<file path="src/rtl/multi_timer.sv">
// rtl/multi_timer.sv - multi-channel programmable interval timer with shared prescaler
// Channels count on the shared TICK; a bus write to CTRL/PRESET pre-empts only the addressed channel.
module multi_timer #(
    parameter int NUM_CH  = 2,
    parameter int CNT_W   = 32,
    parameter int PRESC_W = 16,
    parameter int ADDR_W  = 4
) (
    input  logic              CLK_I,
    input  logic              RST_N_I,
    input  logic [ADDR_W+1:0] ADD_I,
    input  logic              WE_I,
    input  logic [31:0]       DAT_I,
    output logic [31:0]       DAT_O,
    output logic [NUM_CH-1:0] TOUT_O,
    output logic [NUM_CH-1:0] IRQ_VEC_O,
    output logic              IRQ
);

    typedef enum logic [3:0] {
        ST_IDLE   = 4'b0001,
        ST_LOAD   = 4'b0010,
        ST_CNTING = 4'b0100,
        ST_EXPIRE = 4'b1000
    } ch_state_t;

    localparam logic [ADDR_W-1:0] PRESC_WORD = '1;

    logic [ADDR_W-1:0] word;
    logic              unused_bits;

    assign word        = ADD_I[ADDR_W+1:2];
    assign unused_bits = ^{ADD_I[1:0], DAT_I};

    logic [PRESC_W-1:0] presc_q;
    logic [PRESC_W-1:0] presc_cnt_q;
    logic               presc_wr;
    logic               tick;

    assign presc_wr = WE_I && (word == PRESC_WORD);
    assign tick     = (presc_cnt_q == presc_q) && !presc_wr;

    always_ff @(posedge CLK_I or negedge RST_N_I) begin
        if (!RST_N_I) begin
            presc_q     <= '0;
            presc_cnt_q <= '0;
        end else if (presc_wr) begin
            presc_q     <= DAT_I[PRESC_W-1:0];
            presc_cnt_q <= '0;
        end else if (presc_cnt_q == presc_q) begin
            presc_cnt_q <= '0;
        end else begin
            presc_cnt_q <= presc_cnt_q + PRESC_W'(1);
        end
    end

    logic [3:0]       ctrl_v   [NUM_CH];
    logic [CNT_W-1:0] preset_v [NUM_CH];
    logic [CNT_W-1:0] count_v  [NUM_CH];
    logic [NUM_CH-1:0] pend_v;

    for (genvar c = 0; c < NUM_CH; c++) begin : g_ch
        localparam logic [ADDR_W-3:0] CH_IDX = (ADDR_W-2)'(c);

        ch_state_t        state_q, state_d;
        logic [3:0]       ctrl_q, ctrl_d;
        logic [CNT_W-1:0] preset_q, preset_d;
        logic [CNT_W-1:0] count_q, count_d;
        logic             pend_q, pend_d;
        logic             tout_q, tout_d;
        logic             sel, wr_ctrl, wr_preset, wr_status;
        logic             en, periodic, expire_hit;

        assign sel       = (word[ADDR_W-1:2] == CH_IDX);
        assign wr_ctrl   = WE_I && sel && (word[1:0] == 2'd0);
        assign wr_preset = WE_I && sel && (word[1:0] == 2'd1);
        assign wr_status = WE_I && sel && (word[1:0] == 2'd3);
        assign en        = ctrl_q[0];
        // Mode 11 behaves as one-shot, so only 01 and 10 reload.
        assign periodic  = (ctrl_q[2:1] == 2'b01) || (ctrl_q[2:1] == 2'b10);

        always_ff @(posedge CLK_I or negedge RST_N_I) begin
            if (!RST_N_I) begin
                state_q  <= ST_IDLE;
                ctrl_q   <= '0;
                preset_q <= '0;
                count_q  <= '0;
                pend_q   <= 1'b0;
                tout_q   <= 1'b0;
            end else begin
                state_q  <= state_d;
                ctrl_q   <= ctrl_d;
                preset_q <= preset_d;
                count_q  <= count_d;
                pend_q   <= pend_d;
                tout_q   <= tout_d;
            end
        end

        always_comb begin
            state_d    = state_q;
            ctrl_d     = ctrl_q;
            preset_d   = preset_q;
            count_d    = count_q;
            tout_d     = tout_q;
            expire_hit = 1'b0;

            if (wr_ctrl) begin
                ctrl_d  = DAT_I[3:0];
                state_d = ST_IDLE;
            end else if (wr_preset) begin
                preset_d = DAT_I[CNT_W-1:0];
                state_d  = ST_IDLE;
            end else begin
                case (state_q)
                    ST_IDLE: begin
                        if (en) state_d = ST_LOAD;
                    end
                    ST_LOAD: begin
                        if (en) begin
                            count_d = preset_q;
                            if (preset_q == '0) expire_hit = 1'b1;
                            else                state_d    = ST_CNTING;
                        end else begin
                            state_d = ST_IDLE;
                        end
                    end
                    ST_CNTING: begin
                        if (!en) begin
                            state_d = ST_IDLE;
                        end else if (tick) begin
                            count_d = count_q - CNT_W'(1);
                            if (count_q == CNT_W'(1)) expire_hit = 1'b1;
                        end
                    end
                    ST_EXPIRE: begin
                        if (periodic) begin
                            count_d = preset_q;
                            if (preset_q == '0) expire_hit = 1'b1;
                            else                state_d    = ST_CNTING;
                        end
                    end
                    default: state_d = ST_IDLE;
                endcase
            end

            if (expire_hit) begin
                state_d = ST_EXPIRE;
                if (!periodic) ctrl_d[0] = 1'b0;
                if (ctrl_q[2:1] == 2'b10) tout_d = ~tout_q;
            end

            // An expiry in the same cycle as a W1C keeps the pending bit set.
            pend_d = expire_hit | (pend_q & ~(wr_status & DAT_I[0]));
        end

        assign TOUT_O[c]    = tout_q;
        assign IRQ_VEC_O[c] = pend_q & ctrl_q[3];
        assign ctrl_v[c]    = ctrl_q;
        assign preset_v[c]  = preset_q;
        assign count_v[c]   = count_q;
        assign pend_v[c]    = pend_q;
    end

    assign IRQ = |IRQ_VEC_O;

    always_comb begin
        DAT_O = 32'h8000_0000;
        if (word == PRESC_WORD) begin
            DAT_O                = '0;
            DAT_O[PRESC_W-1:0]   = presc_q;
        end
        for (int c = 0; c < NUM_CH; c++) begin
            if (word[ADDR_W-1:2] == (ADDR_W-2)'(c)) begin
                DAT_O = '0;
                case (word[1:0])
                    2'd0:    DAT_O[3:0]       = ctrl_v[c];
                    2'd1:    DAT_O[CNT_W-1:0] = preset_v[c];
                    2'd2:    DAT_O[CNT_W-1:0] = count_v[c];
                    default: DAT_O[0]         = pend_v[c];
                endcase
            end
        end
    end

endmodule
</file>
<file path="config.mk">
export PLATFORM = asap7
export DESIGN_NAME = multi_timer
export DESIGN_NICKNAME = d
export VERILOG_FILES = /design/src/rtl/multi_timer.sv
export SDC_FILE = /design/constraint.sdc
export NUM_CORES = 1
export LEC_CHECK = 0
export CAP_MARGIN = 20
export CORE_MARGIN = 2.5
export CORE_UTILIZATION = 58
export CORNER = TC
export CTS_CLUSTER_DIAMETER = 15
export DETAILED_ROUTE_END_ITERATION = 7
export DONT_BUFFER_PORTS = 1
export HOLD_SLACK_MARGIN = 5.0
export PLACE_DENSITY = 0.79
export SLEW_MARGIN = 10
export SYNTH_ARGS = -nofsm -noshare
export SYNTH_HDL_FRONTEND = slang
export SYNTH_SLANG_ARGS = --single-unit
</file>
<file path="constraint.sdc">
# times in ps, capacitances in fF
create_clock -name CLK_I -period 340 [get_ports CLK_I]
set_input_delay 34 -clock CLK_I [delete_from_list [all_inputs] [get_ports CLK_I]]
set_output_delay 34 -clock CLK_I [all_outputs]
set_load 5 [all_outputs]
</file>
==> results.md, run 1 <==
- Slowest cell on crit path: DFFASRHQNx1
- Fin. Hold Viols: 0
- Synth-to-Final Area Change: 26.8%
- Crit-path cells: XOR2x2, OR4x1, OR5x1, NOR3x2, AO21x2, BUFx4, AO32x1
- DP Wirelength: 3090 µm
- Synth top area share: 0.414
- Final instance area: 209 µm²
- Worst min path class: input port to flop
- Register area: 68.2 µm²
- Setup crit end kind: flop
- Busiest layer in global routing: M3
- VDD IR-drop max: 5.43 mV
- CTS Buf Count: 17
- Slew Viols, Final: 0
- Synth warn: 1
- Outcome: complete, but fails checks
- Die H: 21.9 µm
- Fin nets: 1,706
- Unrepaired setup endpoints after global routing: yes
- Final period utilization: 1.07
- Final wirelength: 4630 µm
- Total power: 3.02 mW
- Starting density of the core: 0.595
- Routed M3 length: 2450 µm
- DR WL/cell: 2.57 µm
- Final setup margin: -23.6 ps
- MaxCap Viol Count: 0
- Antenna diode count: 0
- Most common flop cell mapped by yosys: DFFASRHQNx1
- Failing checks: setup timing
- DRC viols: 0
- Gr ovfl total: 0
- Netlist cell types: 32
- Crit path max fanout: 10
- Worst-Margin Slew: 217 ps
- M3 usage: 0.248
- Setup Viol. Count Final: 67
- First-pass GRT wire length: 7060 µm
- Post-Syn Area: 165 µm²
- Clock Tree Buf Depth: 2
- Area leader, netlist: DFFASRHQNx1
- Multi-input logic area: 87.2 µm²
- Routed vias/inst: 8.11
- GRT M4 Usage: 0.0354
- Slowest stage delay, CP: 70 ps
- Synthesized flop and latch total: 180
- Max_slew headroom: 0.321
- TritonRoute pass-1 iters: 4
- Gr usage total: 0.114
- Pwr Density: 14,500 nW/µm²
- Routed wl M4: 707 µm
- Detailed Route Iter0 Violations: 426
- Main area contributors after synthesis: DFFASRHQNx1 (41%), AO21x1 (9.8%), OAI22x1 (6.1%)
- WL M2: 1310 µm
- Clk Latency, worst-skew pair: 89 ps
- Commonest cells in the netlist: AO21x1 (185), DFFASRHQNx1 (180), NOR2x1 (99)
- Syn Inst Count: 1,180
- Fmax: 2.75 GHz
- Post-synth ARST share: 1.00
- DP Area: 187 µm²
- CTS Sinks: 180
- Post-DRT Antenna Nets: 0
- CTS tree: built
- Max H-tree Level: 4
- GR Layer Usage M2: 0.241
- Clk slew on worst S/H paths: 20 ps
- Core ar.: 277 µm²
- Die area: 477 µm²
- Die width: 21.9 µm
- CP Class: flop to flop
- Setup skew after layout: 7.98 ps
- Syn_area_per_cell: 0.140 µm²
- Num rows: 61
- Fraction of layout cells with a size suffix above 1: 0.336
- Seq/Total Area, Yosys: 0.414
- Final worst path period need: 364 ps
- Post-Route Setup TNS: -623 ps
- IO buf count: 0
- Vias: 14,600
- Vias in the first global route: 12,800
- Minimum hold slack: 7.74 ps
- Root Driver: BUFx4
- Largest net degree at the start of global routing: 156
- P_leak: 155 nW
- Most common cell in the netlist: AO21x1
- Layout filler cell count: 1,222
- Arrival time worst endpoint: 429 ps
- GPL Wtd Cong: 0.586
- WP data required: 406 ps
- I/O pins: 78
- Worst setup SP type: flop
-- what timing repair did --
action	in CTS	in global routing
endpoints found under the setup margin	48	78
setup buffers	8	6
cloned	1	2
hold endpoints to repair	272	68
pin swaps	20	11
hold buffers	176	4
-- critical path, delay by kind of cell, from the launching register on --
| kind | cells | cell delay (ps) |
|---|---|---|
| buffers and inverters | 1 | 44 |
| AOI/OAI and AO/OA | 2 | 72 |
| and+or+nand+nor | 3 | 117 |
| xor gates and xnor gates | 1 | 35 |
| DFF | 1 | 70 |
-- stage by stage --
stage / utilization / cells / setup slack (ps)
6_report: 0.755 / 1800 / -23.6
3_3_place_gp: 0.675 / 1571 / -5.79
4_1_cts: 0.748 / 1788 / -15.1
5_1_grt: 0.755 / 1800 / -28.1
2_1_floorplan: - / 1359 / -31.2
3_5_place_dp: 0.675 / 1571 / -8.47
-- placed cells by master, fill, tap and decap left out, types with 22 or more instances in the layout --
| master | n |
|---|---|
| OAI22x1 | 69 |
| AOI21x1 | 29 |
| OA21x2 | 51 |
| BUFx3 | 168 |
| XOR2x2 | 24 |
| AND2x2 | 28 |
| TIEHIx1 | 180 |
| NAND2x1 | 51 |
| AO22x1 | 27 |
| INVx1 | 76 |
| OR3x1 | 32 |
| OAI21x1 | 22 |
| BUFx2 | 180 |
| OA211x2 | 25 |
| AO21x1 | 180 |
| DFFASRHQNx1 | 180 |
| NOR2x1 | 99 |
| AND4x1 | 44 |
| AND3x1 | 57 |
-- logic make-up after synthesis --
| kind of cell | Yosys count | share of synthesized area |
|---|---|---|
| buffers and inverters | 164 | 0.0598 |
| DFF | 180 | 0.414 |
| and+or+nand+nor | 360 | 0.201 |
| AOI/OAI and AO/OA | 448 | 0.299 |
| xor gates and xnor gates | 26 | 0.0253 |
| adders and majority gates | 1 | 0.000797 |
| other | 1 | 0.000266 |
-- path summary, 6_finish.rpt --
check,from,to,slack [ps],cells after the start
worst max-delay path,presc_cnt_q[1]$_DFF_PN0_,g_ch[0].count_q[1]$_DFFE_PN0P_,-24,7
worst min-delay path,DAT_I[16],g_ch[0].preset_q[16]$_DFFE_PN0P_,8,4
worst max register to register,presc_cnt_q[1]$_DFF_PN0_,g_ch[0].count_q[1]$_DFFE_PN0P_,-24,7
worst min register to register,g_ch[1].count_q[4]$_DFFE_PN0P_,g_ch[1].count_q[4]$_DFFE_PN0P_,69,1
max in group asynchronous,RST_N_I,g_ch[0].state_q[0]$_DFFE_PN1P_,166,6
min in group asynchronous,RST_N_I,g_ch[1].preset_q[27]$_DFFE_PN0P_,13,5
-- state kept, by name, summed over array words and instances, names as in the netlist --
signal         cells
g_ch.preset_q     64
presc_cnt_q       16
g_ch.pend_q        2
g_ch.tout_q        2
presc_q           16
g_ch.state_q       8
g_ch.ctrl_q        8
g_ch.count_q      64
-- power breakdown --
group | leakage, nW | switching [mW] | internal (mW)
combinational | 116 | 0.706 | 0.742
clock | 7.61 | 0.295 | 0.243
sequential | 31.5 | 0.184 | 0.847
-- routing by layer --
layer	vias up	share of wire
M1	5068	-
M2	7908	0.28
M3	1479	0.53
M4	141	0.15
M5	0	0.035
M6	0	0
M7	-	0
-- area by class of cell --
cell class	count	area share
Tap cell	122	0.0170
Tie cell	180	0.0377
Clock buffer	18	0.0165
Sequential cell	180	0.327
Timing Repair Buffer	372	0.154
Clock inverter	14	0.0133
Multi-Input combinational cell	835	0.418
Inverter	79	0.0168
Note: power is estimated with default switching activity, not from simulation.
==> run 2: changes to the inputs <==
--- a/config.mk
+++ b/config.mk
@@ -13,7 +13,7 @@
 export DETAILED_ROUTE_END_ITERATION = 7
 export DONT_BUFFER_PORTS = 1
 export HOLD_SLACK_MARGIN = 5.0
-export PLACE_DENSITY = 0.79
+export PLACE_DENSITY_LB_ADDON = 0.2
 export SLEW_MARGIN = 10
 export SYNTH_ARGS = -nofsm -noshare
 export SYNTH_HDL_FRONTEND = slang
==> results.md, run 2 (synthesis gave the netlist of run 1 again) <==
- Register area: 68.2 µm²
- Core ar.: 277 µm²
- TritonRoute pass-1 iters: 5
- GR Layer Usage M2: 0.246
- CTS tree: built
- Busiest layer in global routing: M2
- Crit-path cells: XOR2x2, OR4x1, OR5x1, NOR3x2, AO21x2, BUFx6f, AO21x1, OA21x2
- Failing checks: setup timing
- Die H: 21.9 µm
- Fmax: 2.75 GHz
- Worst-Margin Slew: 159 ps
- Crit path max-delay family: simple AND/OR/NAND/NOR gates
- Die area: 477 µm²
- Pwr Density: 14,400 nW/µm²
- DP Area: 187 µm²
- Minimum hold slack: 7.84 ps
- Multi-input logic area: 87.3 µm²
- P_leak: 159 nW
- Detailed Route Iter0 Violations: 394
- GRT M4 Usage: 0.0355
- First-pass GRT wire length: 6990 µm
- Clk slew on worst S/H paths: 20 ps
- Gr ovfl total: 0
- DP Wirelength: 3120 µm
- Post-Route Setup TNS: -939 ps
- Arrival time worst endpoint: 431 ps
- Setup Viol. Count Final: 71
- Post-Place Setup Slack: -14.9 ps
- Sw Share: 0.388
- I/O pins: 78
- DRC viols: 0
- Root Driver: BUFx4
- Slowest cell on crit path: DFFASRHQNx1
- CTS Buf Count: 17
- R2R setup slack: -24 ps
- MaxCap Viol Count: 0
- Die width: 21.9 µm
- Vias: 14,600
- Crit path max fanout: 8
- Layout filler cell count: 1,251
- Bufs and invs on worst path: 1
- Fin nets: 1,730
- Clock power frac: 0.176
- Routed vias/inst: 8.03
- Beginning of the critical path: presc_q[10]$_DFFE_PN0P_
- Clk Latency, worst-skew pair: 90 ps
- Post-DRT Antenna Nets: 0
- Unrepaired setup endpoints after global routing: yes
- CTS Sinks: 180
- Sequential share of power: 0.340
- Final setup margin: -23.8 ps
- Final period utilization: 1.07
- Most common cell after layout, fill and taps aside: BUFx3
- Final worst path period need: 364 ps
- Clock Tree Buf Depth: 2
- Synth-to-Final Area Change: 28.3%
- Top Registers: g_ch.count_q: 64 flops, g_ch.preset_q: 64 flops
- Fin. Hold Viols: 0
- Internal Power: 1.86 mW
- Slowest stage delay, CP: 68 ps
- Starting density of the core: 0.595
- VDD IR-drop max: 5.41 mV
- Worst setup SP type: flop
- Antenna diode count: 0
- Worst r2r src: presc_q[10]$_DFFE_PN0P_
- M3 usage: 0.239
- Max H-tree Level: 4
- Gr usage total: 0.113
- CP Class: flop to flop
- Slew Viols, Final: 0
- Largest net degree at the start of global routing: 168
- Worst min path class: input port to async pin
- Vias in the first global route: 12,700
- Max_slew headroom: 0.504
- DR WL/cell: 2.57 µm
- Most frequent cells in the layout: BUFx3 (186), BUFx2 (181), DFFASRHQNx1 (180), TIEHIx1 (180), AO21x1 (179)
- Fraction of layout cells with a size suffix above 1: 0.346
- Final wirelength: 4690 µm
- IO buf count: 0
- Num rows: 61
- Sw power: 1.18 mW
- GPL Wtd Cong: 0.589
- Setup crit end kind: flop
- WP data required: 407 ps
- Combinational power share: 0.484
- Setup skew after layout: 9.30 ps
- Outcome: complete, but fails checks
- Final instance area: 211 µm²
==> run 2: changes by cell type in the layout (fill, tap and decap cells not counted), sizes merged <==
cell / change
BUF: +25
INV: -1
==> run 2: worst paths after layout <==
check                                                    to  cells after the start
setup reg to reg            g_ch[0].count_q[17]$_DFFE_PN0P_                      8
max in group asynchronous  g_ch[0].preset_q[10]$_DFFE_PN0P_                      7
min in group CLK_I           g_ch[0].state_q[0]$_DFFE_PN1P_                      4
setup / recovery            g_ch[0].count_q[17]$_DFFE_PN0P_                      8
hold / removal             g_ch[0].preset_q[19]$_DFFE_PN0P_                      5
hold reg to reg             g_ch[0].count_q[14]$_DFFE_PN0P_                      1
==> run 2: cell type report <==
type                    count  share of cell area
multi-input cells         835               0.413
flip-flops and latches    180               0.323
repair buffers            396               0.164
tie cells                 180              0.0372
clock buffers              19              0.0171
well taps                 122              0.0168
inverters                  79              0.0166
clock inverters            13              0.0125
==> run 2: per-layer routing <==
layer	part of all wire	routed length, µm	vias up
M2	0.29	1360	7886
M5	0.037	173	2
M3	0.51	2390	1482
M7	0	0	-
M6	0.0026	12	0
M1	-	-	5116
M4	0.16	752	154
==> run 2: repair_timing <==
| action | 4_1_cts | 5_1_grt |
|---|---|---|
| setup buffers | 10 | 24 |
| setup endpoints to repair | 67 | 76 |
| gates cloned | 2 | 2 |
| endpoints found under the hold margin | 272 | 37 |
| hold buffers | 176 | 5 |
| pin swaps | 10 | 22 |
==> run 2: tightest hold or removal path, cell delays in order <==
cell and delay (ps):
BUFx2 13, BUFx2 15, BUFx2 16, BUFx2 16
BUFx8 31
==> run 2: stage by stage <==
step | total power, mW | cells | util
final | 3.04 | 1824 | 0.764
after global routing | 3.12 | 1824 | 0.764
after CTS | 2.96 | 1793 | 0.749
after detailed placement | 2.33 | 1573 | 0.675
after global placement | 2.31 | 1573 | 0.675
after floorplan | 2.00 | 1359 | -
==> run 2: power by group through the flow <==
stage          Combinational [mW]  Sequential, mW  Clock (mW)
6_report                     1.47            1.03       0.535
5_1_grt                      1.52            1.04       0.552
4_1_cts                      1.40            1.03       0.531
3_5_place_dp                 1.29            1.04           0
3_3_place_gp                 1.27            1.04           0
2_1_floorplan               0.904            1.10           0
